[src/rtl/branch_redirect_ctrl.sv]
`default_nettype none
// ============================================================================
//  Module   : branch_redirect_ctrl
//  Purpose  : Sequences control-flow redirects for the RV32I pipeline.
//             Arbitrates trap / jump / taken-branch redirect sources, holds a
//             single registered redirect on a valid/ready handshake towards
//             fetch, flushes IF/ID for a fixed drain window after acceptance,
//             stalls EX while a redirect is in flight and counts accepted
//             taken branches (saturating).
//  Ports    :
//    clk, rst_n        clock (rising edge), asynchronous active-low reset
//    ex_valid_i        valid instruction in EX (qualifies br/jmp)
//    br_taken_i        branch taken flag,   br_target_i   branch target
//    jmp_valid_i       JAL/JALR resolved,   jmp_target_i  jump target
//    trap_valid_i      trap request,        trap_vector_i handler address
//    fetch_ready_i     fetch accepts the pending redirect this cycle
//    redirect_valid_o  redirect pending,    redirect_pc_o redirect address
//    flush_if_o        squash IF,           flush_id_o    squash ID
//    stall_ex_o        hold EX / suppress new resolutions
//    misalign_o        1-cycle pulse: captured jmp/br target has bit1 set
//    br_count_o        accepted taken-branch count (saturating)
//  Revision : 1.0 - initial release
// ============================================================================
module branch_redirect_ctrl #(
    parameter int unsigned XLEN         = 32,
    parameter int unsigned FLUSH_CYCLES = 2,
    parameter int unsigned CNT_W        = 32
) (
    input  logic             clk,
    input  logic             rst_n,
    input  logic             ex_valid_i,
    input  logic             br_taken_i,
    input  logic [XLEN-1:0]  br_target_i,
    input  logic             jmp_valid_i,
    input  logic [XLEN-1:0]  jmp_target_i,
    input  logic             trap_valid_i,
    input  logic [XLEN-1:0]  trap_vector_i,
    input  logic             fetch_ready_i,
    output logic             redirect_valid_o,
    output logic [XLEN-1:0]  redirect_pc_o,
    output logic             flush_if_o,
    output logic             flush_id_o,
    output logic             stall_ex_o,
    output logic             misalign_o,
    output logic [CNT_W-1:0] br_count_o
);

    // Drain counter only needs to hold FLUSH_CYCLES; keep at least one bit so
    // the FLUSH_CYCLES=0 build still elaborates.
    localparam int unsigned       DRAIN_W    = (FLUSH_CYCLES > 0) ? $clog2(FLUSH_CYCLES + 1) : 1;
    localparam logic [DRAIN_W-1:0] DRAIN_LOAD = DRAIN_W'(FLUSH_CYCLES);
    localparam logic [DRAIN_W-1:0] DRAIN_LAST = DRAIN_W'(1);
    localparam logic [CNT_W-1:0]   CNT_MAX    = {CNT_W{1'b1}};
    localparam logic [XLEN-1:0]    PC_MASK    = ~XLEN'(1);

    typedef enum logic [1:0] {
        ST_IDLE  = 2'd0,
        ST_PEND  = 2'd1,
        ST_DRAIN = 2'd2
    } state_t;

    state_t              state_q;
    logic [XLEN-1:0]     target_q;
    logic                src_br_q;
    logic [DRAIN_W-1:0]  drain_cnt_q;
    logic [CNT_W-1:0]    br_count_q;
    logic [CNT_W-1:0]    br_count_d;
    logic                valid_q;
    logic                flush_q;
    logic                stall_q;
    logic                misalign_q;

    // Source qualification and fixed priority trap > jmp > br.
    logic            w_trap;
    logic            w_jmp;
    logic            w_br;
    logic            w_any;
    logic            w_sel_br;
    logic [XLEN-1:0] w_sel_target;

    assign w_trap       = trap_valid_i;
    assign w_jmp        = ex_valid_i & jmp_valid_i;
    assign w_br         = ex_valid_i & br_taken_i;
    assign w_any        = w_trap | w_jmp | w_br;
    assign w_sel_br     = ~w_trap & ~w_jmp & w_br;
    assign w_sel_target = w_trap ? trap_vector_i :
                          w_jmp  ? jmp_target_i  : br_target_i;

    // Saturating increment: the count sticks at all-ones.
    assign br_count_d = (br_count_q == CNT_MAX) ? br_count_q : br_count_q + CNT_W'(1);

    always_ff @(posedge clk or negedge rst_n) begin
        if (!rst_n) begin
            state_q     <= ST_IDLE;
            target_q    <= '0;
            src_br_q    <= 1'b0;
            drain_cnt_q <= '0;
            br_count_q  <= '0;
            valid_q     <= 1'b0;
            flush_q     <= 1'b0;
            stall_q     <= 1'b0;
            misalign_q  <= 1'b0;
        end else begin
            misalign_q <= 1'b0;
            case (state_q)
                ST_IDLE: begin
                    if (w_any) begin
                        target_q   <= w_sel_target & PC_MASK;
                        src_br_q   <= w_sel_br;
                        // Only EX-resolved targets can be misaligned; trap
                        // vectors are trusted.
                        misalign_q <= ~w_trap & w_sel_target[1];
                        state_q    <= ST_PEND;
                        valid_q    <= 1'b1;
                        flush_q    <= 1'b1;
                        stall_q    <= 1'b1;
                    end
                end
                ST_PEND: begin
                    if (w_trap) begin
                        // Trap preempts, even in the accept cycle: the old
                        // redirect is dropped uncounted, valid stays high.
                        target_q <= trap_vector_i & PC_MASK;
                        src_br_q <= 1'b0;
                    end else if (fetch_ready_i) begin
                        if (src_br_q) begin
                            br_count_q <= br_count_d;
                        end
                        valid_q <= 1'b0;
                        if (FLUSH_CYCLES == 0) begin
                            state_q <= ST_IDLE;
                            flush_q <= 1'b0;
                            stall_q <= 1'b0;
                        end else begin
                            state_q     <= ST_DRAIN;
                            drain_cnt_q <= DRAIN_LOAD;
                        end
                    end
                end
                ST_DRAIN: begin
                    if (w_trap) begin
                        target_q <= trap_vector_i & PC_MASK;
                        src_br_q <= 1'b0;
                        state_q  <= ST_PEND;
                        valid_q  <= 1'b1;
                    end else if (drain_cnt_q == DRAIN_LAST) begin
                        state_q <= ST_IDLE;
                        flush_q <= 1'b0;
                        stall_q <= 1'b0;
                    end else begin
                        drain_cnt_q <= drain_cnt_q - DRAIN_W'(1);
                    end
                end
                default: begin
                    state_q <= ST_IDLE;
                    valid_q <= 1'b0;
                    flush_q <= 1'b0;
                    stall_q <= 1'b0;
                end
            endcase
        end
    end

    assign redirect_valid_o = valid_q;
    assign redirect_pc_o    = target_q;
    assign flush_if_o       = flush_q;
    assign flush_id_o       = flush_q;
    assign stall_ex_o       = stall_q;
    assign misalign_o       = misalign_q;
    assign br_count_o       = br_count_q;

endmodule
`default_nettype wire

[config.mk]
export PLATFORM = ihp-sg13g2
export DESIGN_NAME = branch_redirect_ctrl
export DESIGN_NICKNAME = d
export VERILOG_FILES = /design/src/rtl/branch_redirect_ctrl.sv
export SDC_FILE = /design/constraint.sdc
export NUM_CORES = 1
export LEC_CHECK = 0
export ABC_AREA = 1
export BUFFER_PORTS_ARGS = -buffer_cell sg13g2_buf_1
export CAP_MARGIN = 20
export CORE_MARGIN = 20
export CORE_UTILIZATION = 31
export DETAILED_ROUTE_END_ITERATION = 8
export GPL_TIMING_DRIVEN = 0
export PLACE_DENSITY = 0.58
export SETUP_SLACK_MARGIN = 0.15
export SYNTH_ARGS = -nofsm -noshare
export SYNTH_HDL_FRONTEND = slang
export SYNTH_SLANG_ARGS = --single-unit
export TNS_END_PERCENT = 1
[constraint.sdc]
create_clock -name clk -period 2.24 [get_ports clk]
set_input_delay 0.448 -clock clk [delete_from_list [all_inputs] [get_ports clk]]
set_output_delay 0.448 -clock clk [all_outputs]
set_load 0.02 [all_outputs]
==> metrics.md, run 1 <==
| Metric | Value |
|---|---|
| Simple-Gate Fraction of Synth Area | 0.2563 |
| Worst slew margin | 0.9030 |
| XOR/XNOR Fraction of Synth Area | 0.03508 |
| MaxCap Viol Count | 0 |
| # rows | 40 |
| CTS Root Cell | buf_8 |
| H-tree levels | 4 |
| Max Slew Vio Count | 0 |
| Grt ovf | 0 |
| RSZ-0062 raised after global routing | yes |
| Clk sinks | 71 |
| Synth cell types | 28 |
| Core Area | 23370 sq um |
| Fin. Hold Viols | 0 |
| Clock Latency Late Sink | 0.30 ns |
| Number of CTS-inserted buffers | 17 |
| Cts hold-fix bufs | 0 |
| Detail Placement HPWL | 15860 um |
| Failing checks | fanout limit, setup timing |
| Routed len/inst | 26.38 um |
| Outcome | finished, violations left |
| Antenna violations before repair | 0 |
| Static leakage | 879.5 nW |
| Mux contribution to synthesized area | 0.07552 |
| Clk slew on worst S/H paths | 0.03 ns |
| CTS tree | built |
| WP data arrival | 3.27 ns |
| Final wirelength | 20000 um |
| Tightest Hold Check Type | reg -> reg |
| Crit path max-delay cell type | dfrbpq_2 |
| Area fraction in compound gates after synthesis | 0.09743 |
| Power Total | 5.073 mW |
| Fmax | 0.3239 GHz |
| Vias in the first global route | 4233 |
| Nets | 854 |
| Sequential area share after synthesis | 0.4670 |
| Period minus WS final | 3.088 ns |
| Max VDD drop | 4.839 mV |
| YS warnings | 1 |
| Most numerous cell on the critical path | buf_1 |
| Die Height | 195.0 um |
| Die ar. | 38030 sq um |
| Largest net degree at the start of global routing | 17 |
| Avg Inst Size Synth | 15.33 sq um |
| Worst setup SP type | flip-flop |
| # IOs | 172 |
| Die width | 195.0 um |
| Area Growth Syn to Fin | 37.78% |
| Period utilization | 1.378 |
| Vias per std cell | 5.453 |
| Remaining DRCs | 0 |
| Post-Syn Area | 7448 sq um |
| Antenna Cells | 0 |
| Placed cell area | 8907 sq um |
| All-Layer GR Usage | 0.07058 |
| First-pass GRT wire length | 30260 um |
| Via count | 4133 |
| Final setup vio count | 32 |
| Design area | 10260 sq um |
| CTS Buffer Depth | 2 |
| WS Path Type | reg -> reg |
| Port-buffer cells | 166 |
| Final worst slack | -0.8476 ns |
| Worst-Margin Slew | 0.2432 ns |
| DR pass1 iterations | 4 |
| Placement Setup Slack | -0.9816 ns |
| Mapped Nets | 589 |
| Max-fanout violation count | 1 |
| CP peak stage delay | 0.20 ns |
| Initial Utilization | 0.3187 |
| # Taps | 0 |
| Layout cell share with drive strength beyond 1 | 0.09631 |
| Critical path data required time | 2.42 ns |
| Yosys reg bits | 71 |
| CP Capture Type | flip-flop |
| RD Place Congestion | 0.6237 |
| Power per cell area | 494.3 nW/um^2 |
| Synth Instances | 486 |
| Crit-path max FO | 2 |
| Detailed router's first-iteration violation count | 196 |
| Combinational family with the most area after synthesis | simple AND/OR/NAND/NOR gates |
| Post-DRT Antenna Nets | 0 |
| Clock Skew | 0.002891 ns |
## power breakdown
| group | internal (mW) | total (mW) | switching, mW |
|---|---|---|---|
| registers | 2.20 | 2.33 | 0.124 |
| logic | 0.433 | 1.21 | 0.777 |
| clock network | 1.08 | 1.54 | 0.456 |
## flip-flops by register name, indices dropped and copies added (netlist names)
signal / count
stall_ex_o: 1
drain_cnt_q: 2
redirect_pc_o: 31
br_count_o: 32
src_br_q: 1
misalign_o: 1
redirect_valid_o: 1
state_q: 2
## synth_stat cells, drive strengths merged
| cell type | count | area share |
|---|---|---|
| inv | 35 | 0.026 |
| nand2 | 84 | 0.088 |
| a22oi | 2 | 0.0029 |
| dfrbpq | 71 | 0.47 |
| xor2 | 5 | 0.0097 |
| nand3b | 1 | 0.0017 |
| nand3 | 17 | 0.021 |
| nor2 | 49 | 0.048 |
| nor2b | 36 | 0.044 |
| o21ai | 5 | 0.0061 |
| nand4 | 11 | 0.016 |
| tielo | 1 | 0.00097 |
| buf | 29 | 0.042 |
| nor3 | 13 | 0.024 |
| a221oi | 1 | 0.0019 |
| a21oi | 71 | 0.086 |
| mux2 | 31 | 0.076 |
| and2 | 2 | 0.0024 |
| and3 | 2 | 0.0034 |
| nand2b | 7 | 0.0085 |
| xnor2 | 13 | 0.025 |
## cell type report
cell class | instances | area (sq um)
Sequential cell | 71 | 3485
Fill cell | 1445 | 13110
Multi-Input combinational cell | 350 | 3520
Inverter | 35 | 190.5
Buffer | 29 | 335.7
Tie cell | 1 | 7.258
Clock inverter | 9 | 48.99
Clock buffer | 17 | 749.3
Timing Repair Buffer | 246 | 1925
## cell usage in the layout (no fill, tap or decap), drive strengths merged, types with 2 or more instances in the layout
| cell type | Yosys | routed |
|---|---|---|
| a21oi | 71 | 71 |
| a22oi | 2 | 2 |
| and2 | 2 | 2 |
| and3 | 2 | 2 |
| buf | 29 | 292 |
| dfrbpq | 71 | 71 |
| inv | 35 | 44 |
| mux2 | 31 | 31 |
| nand2 | 84 | 84 |
| nand2b | 7 | 7 |
| nand3 | 17 | 17 |
| nand4 | 11 | 11 |
| nor2 | 49 | 49 |
| nor2b | 36 | 36 |
| nor3 | 13 | 13 |
| o21ai | 5 | 5 |
| xnor2 | 13 | 13 |
| xor2 | 5 | 5 |
## worst paths after layout
path,from,to,slack (ns),cells after the start
min in group asynchronous,rst_n,br_count_o[25],0.57,2
worst min register to register,redirect_valid_o,redirect_valid_o,0.30,2
worst max register to register,br_count_o[2],br_count_o[14],-0.85,36
max in group asynchronous,rst_n,br_count_o[30],1.12,4
worst min-delay path,redirect_valid_o,redirect_valid_o,0.30,2
worst max-delay path,br_count_o[2],br_count_o[14],-0.85,36
## through the flow
step / hold slack (ns) / util / std cells / TNS (ns)
after floorplan: 0.2772 / - / 486 / -3.828
after global placement: 0.2913 / 0.3703 / 652 / -31.63
after detailed placement: 0.2932 / 0.3811 / 687 / -24.23
after CTS: 0.3025 / 0.4334 / 749 / -13.14
after global routing: 0.3107 / 0.4391 / 758 / -18.55
final: 0.2987 / 0.4391 / 758 / -11.40
## cells by family (layout without fill, tap and decap cells)
group	Yosys count	after routing
and+or+nand+nor	222	222
buffers and inverters	64	336
xor gates and xnor gates	18	18
other	1	1
muxes	31	31
AOI/OAI and AO/OA	79	79
DFF	71	71
## metal layers
| metal | vias to the layer above | wire length [um] | share of wire | track usage |
|---|---|---|---|---|
| Metal5 | - | 9 | 0.00045 | 0 |
| Metal4 | 4 | 343 | 0.017 | 0 |
| Metal3 | 83 | 9423 | 0.47 | 0.1177 |
| Metal2 | 1860 | 10220 | 0.51 | 0.1703 |
| Metal1 | 2186 | - | - | - |
## worst max-delay path, delay by kind of cell (launching register included)
kind / cells / cell delay [ns]
buf+inv: 28 / 1.87
simple gates: 7 / 0.78
flops: 1 / 0.20
xor+xnor: 1 / 0.11
## what timing repair did
action,in CTS,in global routing
pin swaps,13,12
setup buffers,36,9
setup endpoints to repair,32,32
gates resized for setup,28,13
cloned,0,0
Power figures use the tool's default switching activity.
==> run 2: changes to the inputs <==
Settings changed: CORE_MARGIN 20 to default, PLACE_DENSITY 0.58 to default.
==> metrics.md, run 2 (synthesis gave the netlist of run 1 again) <==
| Metric | Value |
|---|---|
| Commonest non-fill, non-tap cells in the layout | buf_1, a21oi_1, dfrbpq_1 |
| Die ar. | 36100 sq um |
| Die Height | 190.0 um |
| Worst Hold Launch | redirect_pc_o[30] |
| Worst-case reg-to-reg path depth | 19 |
| Max-fanout violation count | 1 |
| Reg2reg start | br_count_o[1] |
| First-pass GRT wire length | 28450 um |
| Period utilization | 1.118 |
| H-tree levels | 4 |
| Port-buffer cells | 166 |
| Final core utilization | 0.4412 |
| All-Layer GR Usage | 0.06962 |
| Failing checks | fanout limit, setup timing |
| Clk slew on worst S/H paths | 0.03 ns |
| WS Path Type | reg -> reg |
| Area Growth Syn to Fin | 38.44% |
| Clock Skew | 0.005812 ns |
| Crit path buf inv count | 5 |
| Crit-path max FO | 8 |
| Core Area | 23370 sq um |
| CP peak stage delay | 0.20 ns |
| Cts hold-fix bufs | 0 |
| CP Capture Type | flip-flop |
| Worst-Margin Slew | 0.2481 ns |
| Final setup vio count | 32 |
| Layout cell share with drive strength beyond 1 | 0.1164 |
| FF/Latch Area | 3487 sq um |
| Comb pwr share | 0.239 |
| # Taps | 0 |
| CTS Root Cell | buf_8 |
| Placed cells | 687 |
| Worst setup SP type | flip-flop |
| Final worst slack | -0.2632 ns |
| Final wirelength | 19060 um |
| Detailed router's first-iteration violation count | 178 |
| Post-DRT Antenna Nets | 0 |
| Clk pwr share | 0.303 |
| Number of CTS-inserted buffers | 17 |
| Tightest Hold Check Type | reg -> reg |
| Crit-path cells | nand3_1 > nor3_2 > nand4_1 > nor3_2 > nand4_1 > buf_2 > nor3_2 > nand4_1 > nor3_2 > nand4_1 > nor3_2 > nand4_1 > buf_1 > nand2_2 > buf_8 > buf_8 > buf_16 > nand2_2 > nand2_2 |
| Initial Utilization | 0.3187 |
| Design area | 10310 sq um |
| MaxCap Viol Count | 0 |
| Detail Placement HPWL | 14980 um |
| Grt ovf | 0 |
| Static leakage | 881.0 nW |
| Vias per std cell | 5.332 |
| # IOs | 172 |
| CTS tree | built |
| Power Total | 5.069 mW |
| Period minus WS final | 2.503 ns |
| WP data arrival | 2.68 ns |
| Share of power burned in registers | 0.458 |
| Crit path max-delay cell type | dfrbpq_2 |
| Routed len/inst | 25.21 um |
| Fmax | 0.3995 GHz |
| CTS Buffer Depth | 2 |
| Placed cell area | 8907 sq um |
| WHS Path Cells | 2 |
| Commonest non-fill, non-tap cell in the layout | buf_1 |
| Clock Latency Late Sink | 0.29 ns |
| Switching share of power | 0.2670 |
| Remaining DRCs | 0 |
| Die width | 190.0 um |
| Largest delay share family, worst path | simple AND/OR/NAND/NOR gates |
| Worst slew margin | 0.9010 |
| DR pass1 iterations | 4 |
| Layout Cells excl Fill | 756 |
| Max reg flops | 32 |
| Crit path depth | 19 |
| Filler instances | 1415 |
| Setup_tns | -6.901 ns |
| Clk sinks | 71 |
| Largest net degree at the start of global routing | 17 |
| Max Slew Vio Count | 0 |
| Max VDD drop | 12.01 mV |
| P_sw | 1.353 mW |
| # rows | 40 |
| Nets | 852 |
| Internal Pwr Total | 3.715 mW |
| Multi-input logic area | 3574 sq um |
| Outcome | finished, violations left |
| Antenna Cells | 0 |
| Via count | 4031 |
| Antenna violations before repair | 0 |
| Origin of the worst setup path | br_count_o[1] |
| Fin. Hold Viols | 0 |
| Vias in the first global route | 4212 |
| Critical path data required time | 2.41 ns |
| Power per cell area | 491.6 nW/um^2 |
| RSZ-0062 raised after global routing | yes |
| RD Place Congestion | 0.6130 |
run 2: cell count changes in the layout (fill, tap and decap cells not counted), sizes merged:
| cell | before | now |
|---|---|---|
| buf | 292 | 290 |
run 2: layout make-up:
class,count,area share
multi-input combinational,350,0.3466
sequential,71,0.3382
timing repair buffer,244,0.1879
clock buffer,17,0.07267
buffer,29,0.03044
inverter,35,0.01865
clock inverter,9,0.004751
tie,1,0.0007039
run 2: worst min-delay path, delay by kind of cell, from the launching register on:
family           cells  cell delay [ns]
AO/OA/AOI/OAI        1             0.03
flip-flops           1             0.17
AND/OR/NAND/NOR      1             0.06
run 2: metrics by stage:
stage | hold WS [ns] | setup slack, ns
detailed placement | 0.2937 | -0.8805
global placement | 0.2897 | -0.6990
floorplan | 0.2772 | -0.1584
CTS | 0.3032 | -0.3871
global route | 0.3099 | -0.4202
finish | 0.2997 | -0.2632
run 2: timing repair:
| action | in CTS | in global routing |
|---|---|---|
| resized for setup | 25 | 30 |
| setup buffers | 10 | 33 |
| endpoints found under the setup margin | 32 | 32 |
| pin swaps | 10 | 25 |
run 2: path summary, 6_finish.rpt:
kind / to / slack (ns)
min reg2reg: redirect_pc_o[30] / 0.30
max: br_count_o[25] / -0.26
max reg2reg: br_count_o[25] / -0.26
min: redirect_pc_o[30] / 0.30
min in group asynchronous: state_q[0] / 0.51
max in group asynchronous: br_count_o[16] / 1.03
run 2: routing by layer:
| metal | wire length (um) | share of wire | track usage |
|---|---|---|---|
| Metal3 | 9389 | 0.49 | 0.1230 |
| Metal2 | 9408 | 0.49 | 0.1587 |
| Metal4 | 263 | 0.014 | 0 |
| Metal5 | 0 | 0 | 0 |
run 2: power by group through the flow:
stage | clock network (mW) | logic [mW] | registers [mW]
2_1_floorplan | 0 | 0.548 | 2.49
3_5_place_dp | 0 | 1.22 | 2.33
5_1_grt | 1.62 | 1.36 | 2.35
3_3_place_gp | 0 | 1.13 | 2.34
4_1_cts | 1.56 | 1.22 | 2.33
6_report | 1.53 | 1.21 | 2.32
==> run 3: changes to the inputs <==
Settings changed: CELL_PAD_IN_SITES_DETAIL_PLACEMENT from default to 1, CELL_PAD_IN_SITES_GLOBAL_PLACEMENT from default to 1, PLACE_DENSITY_LB_ADDON from default to 0.1.
==> metrics.md, run 3 (synthesis gave the netlist of run 1 again) <==
| Metric | Value |
|---|---|
| Max Slew Vio Count | 0 |
| Period utilization | 1.380 |
| Port-buffer cells | 166 |
| Vias in the first global route | 4670 |
| Routed len/inst | 28.25 um |
| Post-DRT Antenna Nets | 0 |
| Final worst slack | -0.8511 ns |
| Multi-input logic area | 3524 sq um |
| Layout cell share with drive strength beyond 1 | 0.1062 |
| RSZ-0062 raised after global routing | yes |
| Crit path max-delay cell type | dfrbpq_2 |
| All-Layer GR Usage | 0.08361 |
| CTS tree | built |
| Crit-path max FO | 2 |
| WS Path Type | reg -> reg |
| Worst setup SP type | flip-flop |
| Number of CTS-inserted buffers | 17 |
| # rows | 40 |
| Detail Placement HPWL | 17190 um |
| Static leakage | 782.9 nW |
| CTS Root Cell | buf_8 |
| H-tree levels | 4 |
| Detailed router's first-iteration violation count | 215 |
| Clock Skew | 0.01353 ns |
| DR pass1 iterations | 4 |
| Power Total | 5.099 mW |
| DR WL Metal3 | 9349 um |
| Critical path data required time | 2.41 ns |
| Die Height | 190.0 um |
| Metal2 wire length | 12450 um |
| MaxCap Viol Count | 0 |
| Filler instances | 1716 |
| Remaining DRCs | 0 |
| Antenna violations before repair | 0 |
| Max reg flops | 32 |
| # Taps | 0 |
| Vias per std cell | 5.449 |
| Tightest hold margin | 0.3009 ns |
| Grt ovf | 0 |
| Max-fanout violation count | 1 |
| Tightest Hold Check Type | reg -> reg |
| Final setup vio count | 32 |
| Largest net degree at the start of global routing | 17 |
| Clk sinks | 71 |
| CP Capture Type | flip-flop |
| # IOs | 172 |
| Die width | 190.0 um |
| WP data arrival | 3.26 ns |
| Period minus WS final | 3.091 ns |
| Clk slew on worst S/H paths | 0.03 ns |
| Initial Utilization | 0.3187 |
| CP peak stage delay | 0.19 ns |
| Worst-Margin Slew | 0.2606 ns |
| Crit path buf inv count | 31 |
| Final wirelength | 22340 um |
| FF/Latch Area | 3485 sq um |
| Area Growth Syn to Fin | 42.07% |
| Commonest non-fill, non-tap cell in the layout | buf_1 |
| Nets | 887 |
| Failing checks | fanout limit, setup timing |
| Fin. Hold Viols | 0 |
| Most numerous cell on the critical path | buf_1 |
| Largest delay share family, worst path | buffers and inverters |
| Antenna Cells | 0 |
| Max VDD drop | 4.267 mV |
| First-pass GRT wire length | 33730 um |
| Metal4 wire len | 545 um |
| Core Area | 23370 sq um |
| Die ar. | 36100 sq um |
| Worst slew margin | 0.8961 |
| Via count | 4310 |
| Fmax | 0.3235 GHz |
| Clock Latency Late Sink | 0.30 ns |
| Commonest non-fill, non-tap cells in the layout | buf_1, a21oi_1, dfrbpq_1 |
| Outcome | finished, violations left |
| Power per cell area | 481.9 nW/um^2 |
| RD Place Congestion | 0.5982 |
| CTS Buffer Depth | 2 |
run 3: cell types whose count changed in the layout (fill, tap and decap cells not counted), moves of 6 or more:
cell,previous run,this run
nand2_2,33,23
buf_2,5,11
buf_1,257,281
buf_8,4,10
nand2_1,51,61
run 3: area by class of cell:
type	instances	area share
clock buffer	17	0.07082
clock inverter	9	0.004630
inverter	35	0.01800
tie	1	0.0006859
multi-input combinational	350	0.3330
timing repair buffer	279	0.2118
sequential	71	0.3294
buffer	29	0.03172
run 3: final timing paths:
check	start	end	slack [ns]	depth (start not counted)
min in group asynchronous	rst_n	br_count_o[27]	0.54	2
max in group asynchronous	rst_n	redirect_pc_o[4]	1.05	4
worst min-delay path	redirect_pc_o[2]	redirect_pc_o[2]	0.30	2
worst max-delay path	br_count_o[1]	br_count_o[8]	-0.85	37
worst min register to register	redirect_pc_o[2]	redirect_pc_o[2]	0.30	2
worst max register to register	br_count_o[1]	br_count_o[8]	-0.85	37
run 3: metrics by stage:
step / TNS [ns] / utilization / instance area, sq um / setup slack (ns) / instances
floorplan: -3.828 / - / 7448 / -0.1584 / 486
global placement: -40.78 / 0.3703 / 8653 / -0.6924 / 652
detailed placement: -25.85 / 0.3808 / 8900 / -1.041 / 686
CTS: -11.22 / 0.4466 / 10440 / -0.5462 / 789
global route: -18.00 / 0.4528 / 10580 / -1.093 / 791
finish: -10.22 / 0.4528 / 10580 / -0.8511 / 791
run 3: metal layers:
layer	global-route usage	share of wire	up-vias
Metal2	0.2169	0.56	1979
Metal3	0.1243	0.42	75
Metal5	0	0	-
Metal4	0.004078	0.024	0
Metal1	-	-	2256
run 3: what timing repair did:
item / 4_1_cts / 5_1_grt
pin swaps: 19 / 16
endpoints found under the hold margin: 0 / 0
hold buffers: 0 / 0
gates resized for setup: 25 / 29
setup buffers: 77 / 2
endpoints found under the setup margin: 32 / 32
run 3: worst min-delay path: cells and delay by family (launching register included):
kind	cells	cell delay, ns
flops	1	0.18
simple gates	1	0.06
compound gates	1	0.03
run 3: power by group:
part	switching, mW	internal [mW]	total (mW)
combinational	0.811	0.435	1.25
clock	0.457	1.08	1.54
sequential	0.113	2.20	2.31
total	1.38	3.72	5.10
